This design was run with a modified .lib file in place of the original IHP SG13G2 PDK's. Gate delays, capacitances and power were changed (see the excerpt below), so these are not the results of the original IHP SG13G2. The PDK's .lef, .gds and wire RC files are unchanged.

**src/rtl/imem_loader_pkg.sv**
```systemverilog
// Shared types for the boot-time instruction-memory loader.
// Latency: n/a (types and constants only).
// Backpressure: n/a.
package loader_pkg;

    typedef enum logic [2:0] {
        LEN0,
        LEN1,
        DATA,
        CSUM,
        RUN,
        ERR
    } ldr_state_t;

    // Width of the frame word-count field and of the word counter.
    localparam int LEN_W = 16;

endpackage : loader_pkg

```
**src/rtl/imem_loader_word_assembler.sv**
```systemverilog
// Packs accepted stream bytes into a little-endian 32-bit word.
// Latency: word_dat/word_done valid the cycle after the 4th byte is accepted.
// Backpressure: none; consumes a byte whenever accept is high.
//
// Ports: sysclk/reset (sync, active-low), byte_dat + accept (byte strobe),
// clear (drop any partial word), word_dat (shift register), byte_cnt
// (bytes held, mod 4), word_done (one-cycle pulse after the 4th byte).
module word_assembler (
    input  logic        sysclk,
    input  logic        reset,
    input  logic [7:0]  byte_dat,
    input  logic        accept,
    input  logic        clear,
    output logic [31:0] word_dat,
    output logic [1:0]  byte_cnt,
    output logic        word_done
);

    always_ff @(posedge sysclk) begin
        if (!reset || clear) begin
            word_dat  <= '0;
            byte_cnt  <= '0;
            word_done <= 1'b0;
        end else begin
            word_done <= accept && (byte_cnt == 2'd3);
            if (accept) begin
                // Shift right, new byte in at the top: after four bytes the
                // first one received sits in bits [7:0].
                word_dat <= {byte_dat, word_dat[31:8]};
                byte_cnt <= byte_cnt + 2'd1;
            end
        end
    end

endmodule : word_assembler

```
**src/rtl/imem_loader.sv**
```systemverilog
// Loads a framed byte stream into instruction memory, checks XOR, releases CPU.
// Latency: mem_we two edges after a word's 4th byte; cpu_run/err on the CSUM edge.
// Backpressure: in_ready depends on state only; low in RUN and ERR.
//
// Ports: sysclk, reset (sync, active-low); in_data/in_valid/in_ready byte
// stream; reload (restart, honoured only in RUN); mem_we/mem_addr/mem_wdata
// registered word write port; cpu_run (program verified); err (sticky).
module imem_loader
    import loader_pkg::*;
#(
    parameter int ADDR_W = 8
) (
    input  logic              sysclk,
    input  logic              reset,
    input  logic [7:0]        in_data,
    input  logic              in_valid,
    output logic              in_ready,
    input  logic              reload,
    output logic              mem_we,
    output logic [ADDR_W-1:0] mem_addr,
    output logic [31:0]       mem_wdata,
    output logic              cpu_run,
    output logic              err
);

    localparam int DEPTH = 2 ** ADDR_W;
    // One extra bit so DEPTH itself is representable when ADDR_W == LEN_W.
    localparam logic [LEN_W:0] DEPTH_X = (LEN_W + 1)'(DEPTH);

    ldr_state_t       state_q, state_d;
    logic [LEN_W-1:0] len_q;
    logic [LEN_W-1:0] word_cnt;
    logic [7:0]       xor_q;

    logic [31:0]      asm_word;
    logic [1:0]       asm_cnt;
    logic             asm_done;

    logic             accept;
    logic             pay_acc;
    logic             last_byte;
    logic             do_reload;
    logic [LEN_W-1:0] len_n;

    assign accept    = in_valid && in_ready;
    assign pay_acc   = accept && (state_q == DATA);
    assign do_reload = reload && (state_q == RUN);
    assign len_n     = {in_data, len_q[7:0]};
    // word_cnt only advances on the registered done pulse, so while the
    // 4th byte of word i is on the bus it still reads i.
    assign last_byte = pay_acc && (asm_cnt == 2'd3) &&
                       ((word_cnt + LEN_W'(1)) == len_q);

    word_assembler u_asm (
        .sysclk    (sysclk),
        .reset     (reset),
        .byte_dat  (in_data),
        .accept    (pay_acc),
        .clear     (do_reload),
        .word_dat  (asm_word),
        .byte_cnt  (asm_cnt),
        .word_done (asm_done)
    );

    always_comb begin
        state_d  = state_q;
        in_ready = 1'b0;
        cpu_run  = 1'b0;
        err      = 1'b0;
        case (state_q)
            LEN0: begin
                in_ready = 1'b1;
                if (accept) state_d = LEN1;
            end
            LEN1: begin
                in_ready = 1'b1;
                if (accept) begin
                    if ({1'b0, len_n} > DEPTH_X) state_d = ERR;
                    else if (len_n == '0)        state_d = CSUM;
                    else                         state_d = DATA;
                end
            end
            DATA: begin
                in_ready = 1'b1;
                if (last_byte) state_d = CSUM;
            end
            CSUM: begin
                in_ready = 1'b1;
                if (accept) state_d = (in_data == xor_q) ? RUN : ERR;
            end
            RUN: begin
                cpu_run = 1'b1;
                if (reload) state_d = LEN0;
            end
            ERR: begin
                err = 1'b1;
            end
            default: state_d = ERR;
        endcase
    end

    always_ff @(posedge sysclk) begin
        if (!reset) begin
            state_q   <= LEN0;
            len_q     <= '0;
            word_cnt  <= '0;
            xor_q     <= '0;
            mem_we    <= 1'b0;
            mem_addr  <= '0;
            mem_wdata <= '0;
        end else begin
            state_q <= state_d;
            mem_we  <= asm_done;

            if (accept && (state_q == LEN0)) len_q[7:0]  <= in_data;
            if (accept && (state_q == LEN1)) len_q[15:8] <= in_data;

            if (pay_acc) xor_q <= xor_q ^ in_data;

            if (asm_done) begin
                mem_addr  <= word_cnt[ADDR_W-1:0];
                mem_wdata <= asm_word;
                word_cnt  <= word_cnt + LEN_W'(1);
            end

            if (do_reload) begin
                len_q    <= '0;
                word_cnt <= '0;
                xor_q    <= '0;
            end
        end
    end

endmodule : imem_loader
```
**config.mk**
```make
export PLATFORM = ihp-sg13g2
export DESIGN_NAME = imem_loader
export DESIGN_NICKNAME = d
export VERILOG_FILES = /design/src/rtl/imem_loader_pkg.sv /design/src/rtl/imem_loader_word_assembler.sv /design/src/rtl/imem_loader.sv
export SDC_FILE = /design/constraint.sdc
export NUM_CORES = 1
export LEC_CHECK = 0
export BUFFER_PORTS_ARGS = -buffer_cell sg13g2_buf_2
export CORE_MARGIN = 20
export CORE_UTILIZATION = 44
export CTS_BUF_LIST = sg13g2_buf_2
export DETAILED_ROUTE_END_ITERATION = 12
export LIB_FILES = /design/modified/sg13g2_stdcell_typ_1p20V_25C.lib
export PLACE_DENSITY_LB_ADDON = 0.15
export SETUP_SLACK_MARGIN = 0.2
export SLEW_MARGIN = 0
export SYNTH_ARGS = -nofsm -noshare
export SYNTH_HDL_FRONTEND = slang
export SYNTH_SLANG_ARGS = --single-unit
```
**constraint.sdc**
```tcl
create_clock -name sysclk -period 2.8 [get_ports sysclk]
set_input_delay 0.84 -clock sysclk [delete_from_list [all_inputs] [get_ports sysclk]]
set_output_delay 0.84 -clock sysclk [all_outputs]
set_load 0.02 [all_outputs]
```
**ihp-sg13g2_excerpts/config.mk**
```make
# Excerpt of ihp-sg13g2/config.mk
# The design's config.mk overrides what is set with ?=.
export DONT_USE_CELLS += \
sg13g2_lgcp_1 \
sg13g2_sighold \
sg13g2_slgcp_1 \
sg13g2_dfrbp_2
export MIN_ROUTING_LAYER    ?= Metal2
export MAX_ROUTING_LAYER    ?= Metal5
```
**ihp-sg13g2_excerpts/tech.lef**
```lef
# Excerpt of ihp-sg13g2/lef/sg13g2_tech.lef
LAYER Metal1
  TYPE ROUTING ;
  DIRECTION HORIZONTAL ;
  PITCH 0.42 ;
  WIDTH 0.16 ;
END Metal1
LAYER Metal2
  TYPE ROUTING ;
  DIRECTION VERTICAL ;
  PITCH 0.48 ;
  WIDTH 0.20 ;
END Metal2
LAYER Metal3
  TYPE ROUTING ;
  DIRECTION HORIZONTAL ;
  PITCH 0.42 ;
  WIDTH 0.20 ;
END Metal3
LAYER Metal4
  TYPE ROUTING ;
  DIRECTION VERTICAL ;
  PITCH 0.48 ;
  WIDTH 0.20 ;
END Metal4
LAYER Metal5
  TYPE ROUTING ;
  DIRECTION HORIZONTAL ;
  PITCH 0.42 ;
  WIDTH 0.20 ;
END Metal5
# Excerpt of ihp-sg13g2/lef/sg13g2_stdcell.lef
SITE CoreSite
  CLASS CORE ;
  SIZE 0.48 BY 3.78 ;
END CoreSite
```
**ihp-sg13g2_excerpts/setRC.tcl**
```tcl
# Excerpt of ihp-sg13g2/setRC.tcl
# Resistance in kohm and capacitance in pF, per um of wire. Final timing uses extracted values instead.
set_layer_rc -layer Metal2 -resistance 2.53519E-03 -capacitance 1.69121E-04
set_layer_rc -layer Metal3 -resistance 1.54329E-03 -capacitance 1.82832E-04
set_layer_rc -layer Metal4 -resistance 6.31424E-04 -capacitance 1.66454E-04
set_layer_rc -layer Metal5 -resistance 6.84051E-04 -capacitance 8.57431E-05
set_wire_rc -signal -resistance 2.07259E-03 -capacitance 1.73072E-04
set_wire_rc -clock -resistance 2.48603E-03 -capacitance 1.44812E-04
```
**ihp-sg13g2_excerpts/modified/cells.lib**
```liberty
/* modified .lib (not the original values) */
/* An excerpt, not the whole library; the values are the modified ones that the flow read. Cells:
   for some kinds of gate, the type with the most total area after synthesis (run 1). Some cells of
   the worst setup path after layout (run 1) are included. Some of that path's arcs have their delay
   table, with only the index points near the path's slews and loads. Further tables are examples,
   with their first few index points only. Everything else is left out. */
/* /design/modified/sg13g2_stdcell_typ_1p20V_25C.lib (modified) */
library (sg13g2_stdcell_typ_1p20V_25C) {
  delay_model : table_lookup;
  capacitive_load_unit (1,pf);
  leakage_power_unit : "1pW";
  time_unit : "1ns";
  voltage_unit : "1V";
  nom_voltage : 1.2;
  power_lut_template (POWER_7x7ds1) {
    variable_1 : input_transition_time;
    variable_2 : total_output_net_capacitance;
  }
  lu_table_template (TIMING_DELAY_7x7ds1) {
    variable_1 : input_net_transition;
    variable_2 : total_output_net_capacitance;
  }
  power_lut_template (passive_POWER_7x1ds1) {
    variable_1 : input_transition_time;
  }
  cell (sg13g2_a21oi_1) {
    area : 9.072;
    cell_leakage_power : 84.713;
    pin (Y) {
      direction : "output";
      function : "!((A1*A2)+B1)";
      max_capacitance : 0.3;
      timing () {
        related_pin : "A1";
        timing_sense : negative_unate;
        timing_type : combinational;
        cell_rise (TIMING_DELAY_7x7ds1) {
          index_1 ("0.0186, 0.0966");
          index_2 ("0.001, 0.0234, 0.039");
          values ( \
            "0.0811546, 0.309156, 0.464913", \
            "0.125681, 0.36531, 0.521801" \
          );
        }
      }
      internal_power () {
        related_pin : "B1";
        rise_power (POWER_7x7ds1) {
          index_1 ("0.0186, 0.0966, 0.174");
          index_2 ("0.001, 0.0234, 0.039");
          values ( \
            "0.00339536, 0.00407281, 0.00401031", \
            "0.00330536, 0.00369602, 0.00376873", \
            "0.00353852, 0.00358012, 0.00367021" \
          );
        }
      }
    }
    pin (A1) {
      direction : "input";
      capacitance : 0.00280295;
      rise_capacitance : 0.00277691;
      fall_capacitance : 0.00282899;
    }
    pin (A2) {
      direction : "input";
      capacitance : 0.00283603;
      rise_capacitance : 0.00287911;
      fall_capacitance : 0.00279294;
    }
    pin (B1) {
      direction : "input";
      capacitance : 0.00267681;
      rise_capacitance : 0.00274238;
      fall_capacitance : 0.00261124;
    }
  }
  cell (sg13g2_and4_1) {
    area : 14.5152;
    cell_leakage_power : 74.4354;
    pin (X) {
      direction : "output";
      function : "(A*B*C*D)";
      max_capacitance : 0.3;
      timing () {
        related_pin : "A";
        timing_sense : positive_unate;
        timing_type : combinational;
        cell_rise (TIMING_DELAY_7x7ds1) {
          index_1 ("0.0186, 0.0966, 0.174");
          index_2 ("0.001, 0.0234");
          values ( \
            "0.190018, 0.328405", \
            "0.240246, 0.37978", \
            "0.28127, 0.422335" \
          );
        }
      }
    }
    pin (A) {
      direction : "input";
      capacitance : 0.00239347;
      rise_capacitance : 0.00237996;
      fall_capacitance : 0.00240697;
    }
    pin (B) {
      direction : "input";
      capacitance : 0.00252075;
      rise_capacitance : 0.00255556;
      fall_capacitance : 0.00248592;
    }
    pin (C) {
      direction : "input";
      capacitance : 0.0025161;
      rise_capacitance : 0.00256032;
      fall_capacitance : 0.00247188;
    }
    pin (D) {
      direction : "input";
      capacitance : 0.00252414;
      rise_capacitance : 0.00257789;
      fall_capacitance : 0.00247038;
    }
  }
  cell (sg13g2_buf_1) {
    area : 7.2576;
    cell_leakage_power : 69.4997;
    pin (X) {
      direction : "output";
      function : "A";
      max_capacitance : 0.3;
    }
    pin (A) {
      direction : "input";
      capacitance : 0.00228602;
      rise_capacitance : 0.00231566;
      fall_capacitance : 0.00225639;
    }
  }
  cell (sg13g2_buf_2) {
    area : 9.072;
    pin (X) {
      direction : "output";
      function : "A";
      max_capacitance : 0.6;
      timing () {
        related_pin : "A";
        timing_sense : positive_unate;
        timing_type : combinational;
        cell_rise (TIMING_DELAY_7x7ds1) {
          index_1 ("0.174, 0.3294");
          index_2 ("0.001, 0.0468");
          values ( \
            "0.180131, 0.291356", \
            "0.233772, 0.351467" \
          );
        }
        cell_fall (TIMING_DELAY_7x7ds1) {
          index_1 ("0.0186, 0.0966");
          index_2 ("0.001, 0.0468");
          values ( \
            "0.093403, 0.187529", \
            "0.148913, 0.245028" \
          );
        }
      }
    }
    pin (A) {
      direction : "input";
      capacitance : 0.00264545;
      rise_capacitance : 0.00268963;
      fall_capacitance : 0.00260128;
    }
  }
  cell (sg13g2_dfrbpq_1) {
    area : 48.9888;
    cell_leakage_power : 280.784;
    pin (Q) {
      direction : "output";
      function : "IQ";
      max_capacitance : 0.3;
    }
    pin (CLK) {
      direction : "input";
      capacitance : 0.00216035;
      rise_capacitance : 0.00231609;
      fall_capacitance : 0.00197865;
      internal_power () {
        rise_power (passive_POWER_7x1ds1) {
          index_1 ("0.0186, 0.0966, 0.174");
          values ( \
            "0.0132562, 0.0127926, 0.0128243" \
          );
        }
      }
    }
    pin (D) {
      direction : "input";
      capacitance : 0.0011073;
      rise_capacitance : 0.00109943;
      fall_capacitance : 0.00111518;
    }
    pin (RESET_B) {
      direction : "input";
      capacitance : 0.00396759;
      rise_capacitance : 0.00397534;
      fall_capacitance : 0.00396114;
    }
    ff (IQ,IQN) {
      clear : "RESET_B'";
      clocked_on : "CLK";
      next_state : "D";
    }
  }
  cell (sg13g2_dfrbpq_2) {
    area : 50.8032;
    pin (Q) {
      direction : "output";
      function : "IQ";
      max_capacitance : 0.6;
      timing () {
        related_pin : "CLK";
        timing_sense : non_unate;
        timing_type : rising_edge;
        cell_fall (TIMING_DELAY_7x7ds1) {
          index_1 ("0.0186, 0.0966, 0.174");
          index_2 ("0.001, 0.0468, 0.078");
          values ( \
            "0.313576, 0.430838, 0.496749", \
            "0.384221, 0.501347, 0.567329", \
            "0.431813, 0.54893, 0.61492" \
          );
        }
      }
    }
    pin (CLK) {
      direction : "input";
      capacitance : 0.00216767;
      rise_capacitance : 0.00232367;
      fall_capacitance : 0.00198565;
    }
    pin (D) {
      direction : "input";
      capacitance : 0.00111016;
      rise_capacitance : 0.0011024;
      fall_capacitance : 0.00111793;
    }
    pin (RESET_B) {
      direction : "input";
      capacitance : 0.00400196;
      rise_capacitance : 0.00401004;
      fall_capacitance : 0.00399523;
    }
    ff (IQ,IQN) {
      clear : "RESET_B'";
      clocked_on : "CLK";
      next_state : "D";
    }
  }
  cell (sg13g2_inv_1) {
    area : 5.4432;
    cell_leakage_power : 52.2927;
    pin (Y) {
      direction : "output";
      function : "!(A)";
      max_capacitance : 0.3;
      timing () {
        related_pin : "A";
        timing_sense : negative_unate;
        timing_type : combinational;
        cell_rise (TIMING_DELAY_7x7ds1) {
          index_1 ("0.0186, 0.0966, 0.174");
          index_2 ("0.001, 0.0234, 0.039");
          values ( \
            "0.0296132, 0.122252, 0.184517", \
            "0.0573601, 0.183426, 0.248172", \
            "0.0712214, 0.231883, 0.304181" \
          );
        }
      }
    }
    pin (A) {
      direction : "input";
      capacitance : 0.00272408;
      rise_capacitance : 0.00277324;
      fall_capacitance : 0.00267492;
    }
  }
  cell (sg13g2_mux2_1) {
    area : 18.144;
    cell_leakage_power : 130.56;
    pin (X) {
      direction : "output";
      function : "(!S*A0)+(S*A1)";
      max_capacitance : 0.3;
      timing () {
        related_pin : "A0";
        timing_sense : positive_unate;
        timing_type : combinational;
        cell_rise (TIMING_DELAY_7x7ds1) {
          index_1 ("0.0186, 0.0966");
          index_2 ("0.001, 0.0234, 0.039");
          values ( \
            "0.0878716, 0.166418, 0.21579", \
            "0.127371, 0.206288, 0.255768" \
          );
        }
      }
    }
    pin (A0) {
      direction : "input";
      capacitance : 0.00233566;
      rise_capacitance : 0.00237133;
      fall_capacitance : 0.00229999;
    }
    pin (A1) {
      direction : "input";
      capacitance : 0.00242307;
      rise_capacitance : 0.0024586;
      fall_capacitance : 0.00238755;
    }
    pin (S) {
      direction : "input";
      capacitance : 0.00424226;
      rise_capacitance : 0.00428114;
      fall_capacitance : 0.00420339;
    }
  }
  cell (sg13g2_nand2_1) {
    area : 7.2576;
    cell_leakage_power : 45.4975;
    pin (Y) {
      direction : "output";
      function : "!(A*B)";
      max_capacitance : 0.3;
      timing () {
        related_pin : "A";
        timing_sense : negative_unate;
        timing_type : combinational;
        cell_rise (TIMING_DELAY_7x7ds1) {
          index_1 ("0.0186, 0.0966");
          index_2 ("0.001, 0.0234");
          values ( \
            "0.022718, 0.0868603", \
            "0.0437056, 0.129513" \
          );
        }
      }
      internal_power () {
        related_pin : "B";
        rise_power (POWER_7x7ds1) {
          index_1 ("0.0186, 0.0966");
          index_2 ("0.001, 0.0234");
          values ( \
            "0.00235932, 0.00253777", \
            "0.00217481, 0.00237313" \
          );
        }
      }
    }
    pin (A) {
      direction : "input";
      capacitance : 0.00225103;
      rise_capacitance : 0.00228356;
      fall_capacitance : 0.00221849;
    }
    pin (B) {
      direction : "input";
      capacitance : 0.00232293;
      rise_capacitance : 0.0024149;
      fall_capacitance : 0.00223096;
    }
  }
  cell (sg13g2_nor2_1) {
    area : 7.2576;
    cell_leakage_power : 46.4372;
    pin (Y) {
      direction : "output";
      function : "!(A+B)";
      max_capacitance : 0.3;
    }
    pin (A) {
      direction : "input";
      capacitance : 0.00334475;
      rise_capacitance : 0.0033134;
      fall_capacitance : 0.0033761;
    }
    pin (B) {
      direction : "input";
      capacitance : 0.00321097;
      rise_capacitance : 0.00329205;
      fall_capacitance : 0.00312987;
    }
  }
  cell (sg13g2_nor3_2) {
    area : 16.3296;
    pin (Y) {
      direction : "output";
      function : "!(A+B+C)";
      max_capacitance : 0.6;
      timing () {
        related_pin : "C";
        timing_sense : negative_unate;
        timing_type : combinational;
        cell_rise (TIMING_DELAY_7x7ds1) {
          index_1 ("0.0186, 0.0966");
          index_2 ("0.001, 0.0468");
          values ( \
            "0.0722247, 0.395501", \
            "0.108463, 0.441229" \
          );
        }
      }
    }
    pin (A) {
      direction : "input";
      capacitance : 0.00633566;
      rise_capacitance : 0.0062633;
      fall_capacitance : 0.00640802;
    }
    pin (B) {
      direction : "input";
      capacitance : 0.00632698;
      rise_capacitance : 0.00632517;
      fall_capacitance : 0.00632878;
    }
    pin (C) {
      direction : "input";
      capacitance : 0.00612904;
      rise_capacitance : 0.00631747;
      fall_capacitance : 0.00594059;
    }
  }
  cell (sg13g2_o21ai_1) {
    area : 9.072;
    cell_leakage_power : 97.5128;
    pin (Y) {
      direction : "output";
      function : "!((A1+A2)*B1)";
      max_capacitance : 0.3;
      timing () {
        related_pin : "A1";
        timing_sense : negative_unate;
        timing_type : combinational;
        cell_rise (TIMING_DELAY_7x7ds1) {
          index_1 ("0.0186, 0.0966");
          index_2 ("0.001, 0.0234, 0.039");
          values ( \
            "0.104273, 0.348858, 0.516335", \
            "0.148743, 0.39941, 0.567328" \
          );
        }
      }
    }
    pin (A1) {
      direction : "input";
      capacitance : 0.00293325;
      rise_capacitance : 0.00301384;
      fall_capacitance : 0.00285266;
    }
    pin (A2) {
      direction : "input";
      capacitance : 0.00290632;
      rise_capacitance : 0.00306896;
      fall_capacitance : 0.00274368;
    }
    pin (B1) {
      direction : "input";
      capacitance : 0.00279238;
      rise_capacitance : 0.00287067;
      fall_capacitance : 0.00271409;
    }
  }
  cell (sg13g2_or2_1) {
    area : 9.072;
    cell_leakage_power : 90.767;
    pin (X) {
      direction : "output";
      function : "(A+B)";
      max_capacitance : 0.3;
      timing () {
        related_pin : "A";
        timing_sense : positive_unate;
        timing_type : combinational;
        cell_rise (TIMING_DELAY_7x7ds1) {
          index_1 ("0.0186, 0.0966");
          index_2 ("0.001, 0.0234");
          values ( \
            "0.10146, 0.220214", \
            "0.168355, 0.28805" \
          );
        }
      }
    }
    pin (A) {
      direction : "input";
      capacitance : 0.00264156;
      rise_capacitance : 0.00263145;
      fall_capacitance : 0.00265166;
    }
    pin (B) {
      direction : "input";
      capacitance : 0.00245792;
      rise_capacitance : 0.00251339;
      fall_capacitance : 0.00240244;
    }
  }
  cell (sg13g2_tiehi) {
    area : 7.2576;
    cell_leakage_power : 35.4203;
    pin (L_HI) {
      direction : "output";
      function : "1";
    }
  }
  cell (sg13g2_xor2_1) {
    area : 14.5152;
    cell_leakage_power : 97.953;
    pin (X) {
      direction : "output";
      function : "(A^B)";
      max_capacitance : 0.3;
      timing () {
        related_pin : "A";
        timing_sense : non_unate;
        timing_type : combinational;
        cell_rise (TIMING_DELAY_7x7ds1) {
          index_1 ("0.0186, 0.0966, 0.174");
          index_2 ("0.001, 0.0234, 0.039");
          values ( \
            "0.0704714, 0.2288, 0.33724", \
            "0.104808, 0.26852, 0.377312", \
            "0.12582, 0.301956, 0.411659" \
          );
        }
      }
    }
    pin (A) {
      direction : "input";
      capacitance : 0.00568782;
      rise_capacitance : 0.00575551;
      fall_capacitance : 0.00562011;
    }
    pin (B) {
      direction : "input";
      capacitance : 0.00508425;
      rise_capacitance : 0.0051646;
      fall_capacitance : 0.00500391;
    }
  }
}
```
# results with the modified .lib
After elaboration in Yosys (flattened, before gate mapping)
Cells that the tools add are included.
{"block": "totals", "input_bits": 12, "out_inout_bits": 44, "reg_bits": 119, "elab_cells": 56}
{"block": "op_classes", "mux": 12, "order_cmp": 1, "eq_ne": 13, "n_bitwise": 3, "add_sub_neg": 2, "n_reduce_logical": 14}
{"cell": "2-to-1 mux 3 bit", "count": 6}
{"cell": "case mux 3 bit (6 select lines)", "count": 1}
{"cell": "adder 16 x 1 -> 16 bit, second input constant", "count": 1}
{"cell": "== test 16 bit", "count": 1}
{"cell": "> comparator 16 x 9 -> 1 bit, second input constant", "count": 1}
{"cell": "logical NOT 16 bit", "count": 1}
{"cell": "inequality test 2 bit, second input constant", "count": 5}
{"cell": "== test 8 bit", "count": 1}
{"cell": "bitwise XOR 8 bit", "count": 1}
{"cell": "logical AND 1 bit", "count": 7}
{"cell": "== test 3 x 2 -> 1 bit, second input constant", "count": 2}
{"cell": "== test 3 bit, second input constant", "count": 2}
{"cell": "AND reduction 6 bit", "count": 1}
{"cell": "2-to-1 mux 1 bit", "count": 5}
{"cell": "OR reduction 4 bit", "count": 1}
{"cell": "== test 3 x 1 -> 1 bit, second input constant", "count": 1}
{"cell": "logical NOT 3 bit", "count": 1}
{"cell": "adder 2 x 1 -> 2 bit, second input constant", "count": 1}
{"cell": "== test 2 bit, second input constant", "count": 1}
{"cell": "inverter 1 bit", "count": 2}
{"cell": "OR reduction 2 bit", "count": 1}
{"cell": "logical NOT 1 bit", "count": 1}
{"cell": "logical OR 1 bit", "count": 1}

Logic depth before layout (Yosys ltp)
Gate-level depths: netlist (run 1).
{"block": "depth", "ltp_word": 9, "mapped_depth": 9, "depth_no_buf": 7}

Cells and area by module
Synthesis (run 1) repeated with hierarchy kept, for this count alone.
{"block": "unflattened", "hier_cells": 627, "hier_area_um2": 11149.5}
{"module": "imem_loader", "cells_each": 476, "instances": 1, "area_each_um2": 8059.6}
{"module": "word_assembler", "cells_each": 151, "instances": 1, "area_each_um2": 3089.9}

Worst setup path after synthesis (run 1)
No wires, ideal clock.
{"block": "synth_path", "path_type": "input -> register", "from": "input port in_valid", "to": "register state_q[0]", "arrival_ns": 2.171, "setup_slack_ns": 0.405, "path_stages": 8, "path_cell_list": "nand2b_1 > nor2_1 > buf_2 > nand4_1 > nor4_2 > and4_1 > a21oi_2 > mux2_1"}
{"block": "synth_between", "elab_chain_len": 6, "word_cells_on_any_way": 9}
{"item": "from (decl)", "line": "imem_loader.sv:16", "source": "input logic in_valid,"}
{"item": "logical AND 1 bit *", "line": "imem_loader.sv:45", "source": "assign accept = in_valid && in_ready;"}
{"item": "logical AND 1 bit", "line": "imem_loader.sv:46", "source": "assign pay_acc = accept && (state_q == DATA);"}
{"item": "logical AND 1 bit (2 in a row)", "line": "imem_loader.sv:51", "source": "assign last_byte = pay_acc && (asm_cnt == 2'd3) &&"}
{"item": "inequality test 2 bit (no line)"}
{"item": "AND reduction 6 bit (no line) *"}
{"item": "to (signal assigned)", "line": "imem_loader.sv:112", "source": "state_q <= state_d;"}
{"item": "to (decl)", "line": "imem_loader.sv:30", "source": "ldr_state_t state_q, state_d;"}
Every way passes the cells marked *; elsewhere a longest branch is shown, timed or not.
A chain may end at the register's enable or synchronous reset.

Final worst setup path (run 1)
{"block": "layout_path", "from": "register state_q[0]", "to": "output port cpu_run"}
{"block": "layout_between", "elab_chain_len": 2}
{"item": "== test 3 bit", "line": "imem_loader.sv:70", "source": "case (state_q)"}
{"item": "2-to-1 mux 1 bit", "line": "imem_loader.sv:70"}
{"item": "to (decl)", "line": "imem_loader.sv:22", "source": "output logic cpu_run,"}
No other way between the ends.

Cells and area after synthesis (run 1), for the excerpt's cell types
{"lib_cell": "dfrbpq_1", "count": 119, "total_area_um2": 5829.7}
{"lib_cell": "nand2_1", "count": 137, "total_area_um2": 994.3}
{"lib_cell": "a21oi_1", "count": 85, "total_area_um2": 771.1}
{"lib_cell": "xor2_1", "count": 27, "total_area_um2": 391.9}
{"lib_cell": "nor2_1", "count": 38, "total_area_um2": 275.8}
{"lib_cell": "mux2_1", "count": 11, "total_area_um2": 199.6}
{"lib_cell": "buf_1", "count": 27, "total_area_um2": 196.0}
{"lib_cell": "o21ai_1", "count": 11, "total_area_um2": 99.8}
{"lib_cell": "buf_2", "count": 10, "total_area_um2": 90.7}
{"lib_cell": "and4_1", "count": 4, "total_area_um2": 58.1}
{"lib_cell": "inv_1", "count": 8, "total_area_um2": 43.5}
{"lib_cell": "or2_1", "count": 2, "total_area_um2": 18.1}
{"lib_cell": "nor3_2", "count": 1, "total_area_um2": 16.3}
{"lib_cell": "tiehi", "count": 1, "total_area_um2": 7.3}
{"lib_cell": "types not in the excerpt (25)", "count": 159, "total_area_um2": 1881.4}
{"lib_cell": "total", "count": 640, "total_area_um2": 10873.5}

Cell delays on the worst setup path of the routed design (run 1)
Loads are pin plus wire capacitance. Wire resistance can move a delay away from a plain table lookup.
{"block": "layout_path_start", "path_type": "register -> output", "launch_clk_at_ns": 0.7046}
{"lib_cell": "dfrbpq_2", "arc": "CLK to Q", "edges": "rise to fall", "wire_delay_in_ns": 0.0000, "input_transition_ns": 0.0806, "load_cap_pF": 0.0161, "arc_delay_ns": 0.4083, "t_out_ns": 1.1129}
{"lib_cell": "buf_2", "arc": "A to X", "edges": "fall to fall", "wire_delay_in_ns": 0.0003, "input_transition_ns": 0.0706, "load_cap_pF": 0.0223, "arc_delay_ns": 0.1745, "t_out_ns": 1.2877}
{"lib_cell": "nor3_2", "arc": "C to Y", "edges": "fall to rise", "wire_delay_in_ns": 0.0004, "input_transition_ns": 0.0717, "load_cap_pF": 0.0111, "arc_delay_ns": 0.1697, "t_out_ns": 1.4578}
{"lib_cell": "buf_2", "arc": "A to X", "edges": "rise to rise", "wire_delay_in_ns": 0.0001, "input_transition_ns": 0.1794, "load_cap_pF": 0.0272, "arc_delay_ns": 0.2455, "t_out_ns": 1.7034}
{"block": "layout_path_end", "arrival_ns": 1.7038, "required_time_ns": 1.9600, "setup_slack_ns": 0.2562}

# results with the modified .lib
==> flow_summary.json, run 1 <==
{
  "status": "finished with violations",
  "violations": "fanout limit",
  "vias_per_cell": 5.306,
  "grt_max_degree": 17,
  "yosysWarnings": 1,
  "finClkSkew_ps": 32.69,
  "max-vdd-ir-drop_mv": 4.028,
  "clock_sinks": 119,
  "synthFlopType": "dfrbpq_1",
  "worst_hold_slack_ps": 471.4,
  "critPathLaunchType": "register",
  "maxSlewHeadroom": 0.7112,
  "hold_violations": 0,
  "drive_gt1_frac": 0.1551,
  "coreArea_um2": 23730,
  "postRouteWirelength_um": 19210,
  "synth_seq_cells": 119,
  "final_cell_mix": "nand2_1 (137), tiehi (119), buf_2 (115)",
  "cts_hold_buf": 0,
  "rsz0062_at_grt": "true",
  "initial_core_util": 0.4582,
  "antennaDiodeCount": 0,
  "die_w_um": 197.2,
  "drv_fanout": 1,
  "worst_slack_ps": 256.2,
  "syn_area_um2": 10870,
  "cts_max_path_buffers": 3,
  "insertion_delay_ps": 710,
  "dieArea_um2": 38890,
  "taps": 0,
  "numCtsBuffers": 49,
  "gp_congestion": 0.5163,
  "vias": 4722,
  "drt-initial-drc-count": 187,
  "p_leak_nw": 440.2,
  "worstHoldPathCells": 3,
  "hpwl_um": 14440,
  "yosys.area.top_type_share": 0.5361,
  "area_delta_synth_final_pct": 16.70,
  "path_class": "reg -> out",
  "die_h_um": 197.2,
  "yosysSeqAreaShare": 0.5361,
  "root_buffer": "buf_2",
  "p_per_area_nw_per_um2": 296.5,
  "pin_count": 56,
  "grt_pass1_wl_um": 31050,
  "final_antenna_net_count": 0,
  "cts.reportedPaths.clkPinSlew_ps": 80,
  "hp-class": "in -> reg",
  "grt.total_usage": 0.06744,
  "yosys.cell_types.count": 39,
  "h-tree-depth": 5,
  "tns_ps": 0,
  "fmax_ghz": 0.3931,
  "layout_commonest_cell": "nand2_1",
  "timing.final.max_slew_violations": 0,
  "placementRows": 40,
  "synth_cells": 640,
  "reg2reg_depth": 9,
  "synth_area_leaders": "dfrbpq_1 (54%), nand2_1 (9.1%), a21oi_1 (7.1%)",
  "grt_pass1_vias": 5019,
  "grt_overflow": 0,
  "path_max_fanout": 3,
  "wl_per_cell_um": 21.58,
  "antenna_found_initial": 0,
  "min_period_ps": 2544,
  "post-place-ws_ps": 185.2,
  "required_ps": 1960,
  "drc_errors": 0,
  "worstMarginPinSlew_ps": 724.1,
  "syn_avg_cell_area_um2": 16.99,
  "yosysTopAreaCell": "dfrbpq_1",
  "period_share": 0.9085,
  "io_buffers": 55,
  "fin_nets": 895,
  "drv_cap": 0,
  "setup_viol": 0,
  "crit_path_end_kind": "output pin",
  "dr.pass1.iters": 4,
  "arrival_ps": 1700,
  "cts_tree": "done"
}
Yosys cell counts, types with 3 or more instances:
| library cell | n |
|---|---|
| inv_1 | 8 |
| xnor2_1 | 21 |
| mux2_1 | 11 |
| buf_2 | 10 |
| a221oi_1 | 3 |
| buf_1 | 27 |
| buf_16 | 4 |
| nor4_1 | 8 |
| dfrbpq_1 | 119 |
| buf_4 | 3 |
| and4_1 | 4 |
| nor2b_1 | 13 |
| nand3_1 | 9 |
| a21oi_1 | 85 |
| nand2_1 | 137 |
| a22oi_1 | 4 |
| nor2_1 | 38 |
| buf_8 | 3 |
| nand2b_1 | 49 |
| o21ai_1 | 11 |
| nand4_1 | 8 |
| xor2_1 | 27 |
| and3_1 | 3 |
| nor3_1 | 12 |
flip-flops by register name, summed over array words and instances, names as in the netlist:
| signal | flops |
|---|---|
| len_q | 16 |
| state_q | 3 |
| mem_addr | 8 |
| u_asm.word_done | 1 |
| mem_wdata | 32 |
| xor_q | 8 |
| u_asm.byte_cnt | 2 |
| mem_we | 1 |
| word_cnt | 16 |
| u_asm.word_dat | 32 |
worst max-delay path, cell delays in order (launching register included):
cell,delay (ps)
dfrbpq_2,410
buf_2,170
nor3_2,170
buf_2,250
power breakdown:
group | internal (mW) | total (mW) | switching [mW]
sequential | 2.76 | 2.77 | 0.0134
clock | 0.430 | 0.846 | 0.416
combinational | 0.0646 | 0.147 | 0.0827
layer usage:
| metal | track usage | part of all wire | up-vias | wire [um] |
|---|---|---|---|---|
| Metal2 | 0.1523 | 0.50 | 2106 | 9652 |
| Metal5 | 0 | 0.00010 | - | 2 |
| Metal1 | - | - | 2568 | - |
| Metal4 | 0 | 0.010 | 2 | 196 |
| Metal3 | 0.1205 | 0.49 | 46 | 9354 |
worst paths after layout:
path | from | endpoint | slack (ps)
worst max-delay path | state_q[0]$_SDFFE_PN0P_ | cpu_run | 260
worst min-delay path | in_data[4] | len_q[4]$_SDFFE_PP0P_ | 470
worst max register to register | state_q[0]$_SDFFE_PN0P_ | u_asm.word_dat[5]$_SDFFE_PP0P_ | 350
worst min register to register | u_asm.word_dat[30]$_SDFFE_PP0P_ | mem_wdata[30]$_SDFFE_PN0P_ | 540
layout make-up:
class | count | area, um2
Fill cell | 1380 | 11040
Inverter | 11 | 72.58
Clock buffer | 58 | 526.2
Tie cell | 119 | 863.7
Sequential cell | 119 | 5839
Multi-Input combinational cell | 462 | 4393
Timing Repair Buffer | 121 | 996.1
cell families after synthesis:
family,after synthesis,synth area share
xor+xnor,48,0.06408
compound gates,107,0.09310
other cells,1,0.0006675
mux,11,0.01836
buf+inv,58,0.05990
simple gates,296,0.2278
flops,119,0.5361
stage by stage:
step,instances,total power [mW],util,instance area [um2]
6_report,890,3.763,0.5347,12690
5_1_grt,890,3.869,0.5347,12690
4_1_cts,878,3.758,0.5299,12580
3_5_place_dp,820,2.964,0.5073,12040
3_3_place_gp,820,2.961,0.5073,12040
2_1_floorplan,758,2.924,-,11730
what timing repair did:
action,in CTS,in global routing
endpoints found under the setup margin,2,5
resized for setup,2,5
setup buffers,0,12
pin swaps,0,4
Power figures use the tool's default switching activity.
==> run 2: changes to the inputs <==
--- a/config.mk
+++ b/config.mk
@@ -6,9 +6,10 @@
 export NUM_CORES = 1
 export LEC_CHECK = 0
 export BUFFER_PORTS_ARGS = -buffer_cell sg13g2_buf_2
+export CORE_ASPECT_RATIO = 0.7
 export CORE_MARGIN = 20
 export CORE_UTILIZATION = 44
-export CTS_BUF_LIST = sg13g2_buf_2
+export CTS_BUF_LIST = sg13g2_buf_4
 export DETAILED_ROUTE_END_ITERATION = 12
 export LIB_FILES = /design/modified/sg13g2_stdcell_typ_1p20V_25C.lib
 export PLACE_DENSITY_LB_ADDON = 0.15
@@ -17,3 +18,4 @@
 export SYNTH_ARGS = -nofsm -noshare
 export SYNTH_HDL_FRONTEND = slang
 export SYNTH_SLANG_ARGS = --single-unit
+export TNS_END_PERCENT = 20
# results with the modified .lib
==> run 2 against run 1 <==
  * The flow still finishes with violations (fanout limit)
  * Sequential power hardly changed
  * Worst hold slack better by 74 ps
  * Combinational power is 3% lower
  * Critical endpoint is now err
  * Via count is 0.49% lower
  * Flip-flop and latch count stayed put
  * Sequential share of layout area is 0.73 points lower
  * Largest power group unchanged
  * Non-clock buffer count is 4 lower
  * Critical path type unchanged
  * Largest cell class unchanged
  * Clock power is 32% higher
==> flow_summary.json, run 2 (synthesis results as in run 1) <==
{
  "status": "finished with violations",
  "violations": "fanout limit",
  "taps": 0,
  "postRouteWirelength_um": 20400,
  "timing.final.max_slew_violations": 0,
  "hpwl_um": 15780,
  "antennaDiodeCount": 0,
  "vias_per_cell": 5.304,
  "path_max_fanout": 7,
  "finClkSkew_ps": 26.01,
  "drv_fanout": 1,
  "dieArea_um2": 39090,
  "drt-initial-drc-count": 184,
  "r2r-end": "state_q[0]$_SDFFE_PN0P_",
  "arrival_ps": 1660,
  "drv_cap": 0,
  "final_antenna_net_count": 0,
  "p_per_area_nw_per_um2": 314.3,
  "drive_gt1_frac": 0.1456,
  "maxSlewHeadroom": 0.8476,
  "rsz0062_at_grt": "true",
  "area_delta_synth_final_pct": 18.59,
  "fin_nets": 891,
  "die_h_um": 171.5,
  "vias": 4699,
  "h-tree-depth": 5,
  "hp-class": "reg -> reg",
  "die_w_um": 227.9,
  "worstHoldPathCells": 2,
  "fmax_ghz": 0.3995,
  "top_regs": "mem_wdata x32, u_asm.word_dat x32",
  "grt_overflow": 0,
  "crit_path_end_kind": "output pin",
  "root_buffer": "buf_4",
  "clock_sinks": 119,
  "min_period_ps": 2503,
  "p_total_mw": 4.053,
  "period_share": 0.8940,
  "setup_viol": 0,
  "path_class": "reg -> out",
  "rrSetupSlack_ps": 350,
  "final_cell_mix": "nand2_1 (137), tiehi (119), dfrbpq_1 (114)",
  "worstMarginPinSlew_ps": 382.0,
  "worst_slack_ps": 296.8,
  "required_ps": 1960,
  "r2r-start": "word_cnt[0]$_SDFFE_PP0P_",
  "layout_commonest_cell": "nand2_1",
  "dr.pass1.iters": 4,
  "min_from": "u_asm.word_dat[3]$_SDFFE_PP0P_",
  "max-vdd-ir-drop_mv": 9.401,
  "grt_max_degree": 17,
  "cts_tree": "done",
  "gp_congestion": 0.4776,
  "antenna_found_initial": 0,
  "placementRows": 34,
  "hold_violations": 0,
  "insertion_delay_ps": 640,
  "cts_hold_buf": 0,
  "tns_ps": 0,
  "reg2reg_depth": 8,
  "pin_count": 56,
  "coreArea_um2": 24120,
  "io_buffers": 55,
  "hold_end": "mem_wdata[3]$_SDFFE_PN0P_",
  "numCtsBuffers": 49,
  "grt_pass1_vias": 5090,
  "initial_core_util": 0.4508,
  "grt.total_usage": 0.07129,
  "wl_per_cell_um": 23.02,
  "p_leak_nw": 452.6,
  "critPathLaunchType": "register",
  "drc_errors": 0,
  "post-place-ws_ps": 58.63,
  "cts.reportedPaths.clkPinSlew_ps": 50,
  "grt_pass1_wl_um": 32370,
  "cts_max_path_buffers": 3
}
## run 2: cell types whose count changed in the layout (fill, tap and decap cells not counted)
cell   change
buf_2     -58
buf_4     +49
inv_1      +9
buf_1      -4
## run 2: what timing repair did
item / 4_1_cts / 5_1_grt
gates resized for setup: 2 / 6
setup buffers: 0 / 4
pin swaps: 0 / 5
endpoints found under the hold margin: 0 / 0
endpoints found under the setup margin: 1 / 3
## run 2: worst max-delay path by stage
stage	start	cells past startpoint	slack [ps]	end
after floorplan	in_valid	8	410	state_q[0]$_SDFFE_PN0P_
after global placement	in_valid	8	270	u_asm.word_dat[5]$_SDFFE_PP0P_
after detailed placement	in_valid	8	60	u_asm.word_dat[0]$_SDFFE_PP0P_
after CTS	state_q[2]$_SDFFE_PN0P_	3	200	cpu_run
after global routing	word_cnt[6]$_SDFFE_PP0P_	7	160	state_q[0]$_SDFFE_PN0P_
final	state_q[0]$_SDFFE_PN0P_	3	300	err
## run 2: layout make-up
type	instances	area (um2)
Fill cell	1394	11230
Multi-Input combinational cell	462	4393
Inverter	11	72.58
Clock buffer	49	711.2
Timing Repair Buffer	117	967.1
Clock inverter	9	48.99
Tie cell	119	863.7
Sequential cell	119	5839
## run 2: stage by stage
step	instance area, um2	hold WS [ps]	utilization	std cells
CTS	12840	532.9	0.5323	882
floorplan	11730	480.4	-	758
global route	12890	522.2	0.5346	886
finish	12890	545.1	0.5346	886
global placement	12070	522.7	0.5004	824
detailed placement	12070	526.0	0.5004	824
## run 2: worst max-delay path, stage by stage (launching register included)
cell      delay (ps)
dfrbpq_2         440
inv_2            130
nor3_1           210
buf_2            250
## run 2: where the power goes
group          internal [mW]  switching [mW]  total, mW
Combinational         0.0621          0.0805      0.143
Sequential              2.77          0.0171       2.79
Clock                  0.690           0.431       1.12
Total                   3.52           0.529       4.05
## run 2: layer usage
layer,share of wire,wire length (um),vias to the layer above,track usage
Metal2,0.52,10520,2097,0.1647
Metal1,-,-,2568,-
Metal3,0.48,9742,34,0.1248
Metal4,0.0063,129,0,0
Metal5,0,0,-,0
==> run 3: changes to the inputs <==
==> constraint.sdc (replaced) <==
create_clock -name sysclk -period 2.5 [get_ports sysclk]
set_input_delay 0.75 -clock sysclk [delete_from_list [all_inputs] [get_ports sysclk]]
set_output_delay 0.75 -clock sysclk [all_outputs]
set_load 0.02 [all_outputs]
# results with the modified .lib
==> run 3 against run 2 <==
  * Sequential power grew 12%
  * Utilization grew 0.80 points
  * Clock skew shrank 8.4 ps
  * Sequential share of layout area shrank 0.65 points
  * Combinational power grew 19%
  * Worst setup slack lost 190 ps
  * Die area is the same
  * The run still ends with fanout limit unresolved
==> flow_summary.json, run 3 (synthesis results as in run 1) <==
{
  "status": "finished with violations",
  "violations": "fanout limit",
  "cp_top_family": "buffers and inverters",
  "p_seq_frac": 0.686,
  "max-vdd-ir-drop_mv": 5.517,
  "cts_tree": "done",
  "die_w_um": 227.9,
  "cts.reportedPaths.clkPinSlew_ps": 60,
  "setup_viol": 0,
  "hp-class": "in -> reg",
  "p_comb_frac": 0.037,
  "p_leak_nw": 444.3,
  "path_max_fanout": 7,
  "die_h_um": 171.5,
  "numCtsBuffers": 49,
  "h-tree-depth": 5,
  "vias": 4769,
  "rsz0062_at_grt": "true",
  "worst_hold_slack_ps": 448.2,
  "insertion_delay_ps": 640,
  "critPathLaunchType": "register",
  "area_delta_synth_final_pct": 20.36,
  "tns_ps": 0,
  "required_ps": 1750,
  "dieArea_um2": 39090,
  "gp_congestion": 0.4757,
  "path_class": "reg -> out",
  "taps": 0,
  "pin_count": 56,
  "min_period_ps": 2396,
  "grt_overflow": 0,
  "hpwl_um": 15000,
  "grt_pass1_wl_um": 31700,
  "hold_end": "len_q[3]$_SDFFE_PP0P_",
  "hold_violations": 0,
  "finClkSkew_ps": 17.56,
  "r2r-end": "state_q[0]$_SDFFE_PN0P_",
  "cts_hold_buf": 0,
  "postRouteWirelength_um": 19800,
  "p_clk_frac": 0.277,
  "initial_core_util": 0.4508,
  "final_antenna_net_count": 0,
  "coreArea_um2": 24120,
  "maxSlewHeadroom": 0.8736,
  "root_buffer": "buf_4",
  "r2r-start": "word_cnt[5]$_SDFFE_PP0P_",
  "worstHoldPathCells": 3,
  "crit_path_end_kind": "output pin",
  "final_cell_mix": "nand2_1 (137), tiehi (119), dfrbpq_1 (113)",
  "cp-startpoint": "state_q[2]$_SDFFE_PN0P_",
  "drv_cap": 0,
  "drive_gt1_frac": 0.1581,
  "p_sw_frac": 0.1309,
  "worstMarginPinSlew_ps": 317.0,
  "fin_nets": 903,
  "min_from": "in_data[3]",
  "cp_slowest_cell": "dfrbpq_2",
  "io_buffers": 55,
  "cts_max_path_buffers": 3,
  "antennaDiodeCount": 0,
  "clock_sinks": 119,
  "fmax_ghz": 0.4173,
  "dr.pass1.iters": 4,
  "p_int_mw": 3.956,
  "placementRows": 34,
  "fillers": 1393,
  "drc_errors": 0,
  "layout_commonest_cell": "nand2_1",
  "reg2reg_depth": 8,
  "power_switching_mw": 0.5956,
  "grt_max_degree": 17,
  "worst-path-buf-inv": 3,
  "top_regs": "mem_wdata x32, u_asm.word_dat x32",
  "period_share": 0.9586,
  "arrival_ps": 1650,
  "cp_slowest_stage_delay_ps": 420,
  "grt.total_usage": 0.06901,
  "rrSetupSlack_ps": 160,
  "drt-initial-drc-count": 181,
  "timing.final.max_slew_violations": 0,
  "wl_per_cell_um": 22.05,
  "finalNonFillerCells": 898,
  "vias_per_cell": 5.311,
  "crit_chain": "inv_4 > nor3_2 > buf_2 > buf_8",
  "placed_cells": 832,
  "drv_fanout": 1,
  "antenna_found_initial": 0,
  "p_per_area_nw_per_um2": 347.8,
  "grt_pass1_vias": 5154
}
[run 3: cell types whose count changed in the layout (fill, tap and decap cells not counted)]
| cell | before | now |
|---|---|---|
| nor4_1 | 8 | 7 |
| buf_2 | 57 | 62 |
| dfrbpq_1 | 114 | 113 |
| buf_8 | 0 | 4 |
| buf_1 | 58 | 61 |
| dfrbpq_2 | 5 | 6 |
| nor4_2 | 1 | 2 |
| nor3_2 | 2 | 4 |
| inv_2 | 1 | 0 |
| nor3_1 | 11 | 9 |
| inv_4 | 2 | 3 |
[run 3: per-stage QoR]
stage	area [um2]	total power [mW]	worst slack (ps)	util
global placement	12180	3.328	34.52	0.5051
detailed placement	12190	3.330	25.34	0.5054
finish	13090	4.552	103.6	0.5426
floorplan	11730	3.275	215.2	-
global route	13090	4.685	-15.67	0.5426
CTS	13000	4.562	101.3	0.5391
[run 3: worst max path at each step]
stage                     depth (start not counted)  slack (ps)                      end
after floorplan                                   9         220  state_q[0]$_SDFFE_PN0P_
after global placement                            8          30  state_q[0]$_SDFFE_PN0P_
after detailed placement                          8          30  state_q[0]$_SDFFE_PN0P_
after CTS                                         3         100                      err
after global routing                              4         -20                  cpu_run
final                                             4         100                  cpu_run
[run 3: routing by layer]
metal | global-route usage | up-vias | wire (um)
Metal5 | 0 | - | 0
Metal4 | 0 | 0 | 133
Metal3 | 0.1242 | 34 | 9635
Metal2 | 0.1550 | 2142 | 10030
Metal1 | - | 2593 | -
[run 3: final cells by class]
| class | count | area, um2 | share of cell area |
|---|---|---|---|
| clock buffer | 49 | 711.2 | 0.05435 |
| clock inverter | 9 | 48.99 | 0.003743 |
| inverter | 11 | 76.20 | 0.005823 |
| multi-input combinational | 462 | 4418 | 0.3376 |
| sequential | 119 | 5841 | 0.4463 |
| tie | 119 | 863.7 | 0.06599 |
| timing repair buffer | 129 | 1129 | 0.08623 |
[run 3: timing repair]
action,in CTS,in global routing
hold endpoints to repair,0,0
pin swaps,0,4
setup endpoints to repair,4,11
resized for setup,8,8
setup buffers,1,7
[run 3: worst register-to-register path, delay by kind of cell (launching register included)]
| kind | cells | stage delay (ps) |
|---|---|---|
| buffers and inverters | 1 | 150 |
| AND/OR/NAND/NOR | 5 | 1240 |
| multiplexers | 1 | 180 |
| flip-flops | 1 | 410 |
| AO/OA/AOI/OAI | 1 | 150 |
[run 3: power by group through the flow]
stage	combinational [mW]	clock [mW]	sequential, mW
6_report	0.170	1.26	3.12
2_1_floorplan	0.116	0	3.16
3_5_place_dp	0.162	0	3.17
4_1_cts	0.166	1.28	3.12
3_3_place_gp	0.160	0	3.17
5_1_grt	0.188	1.38	3.12
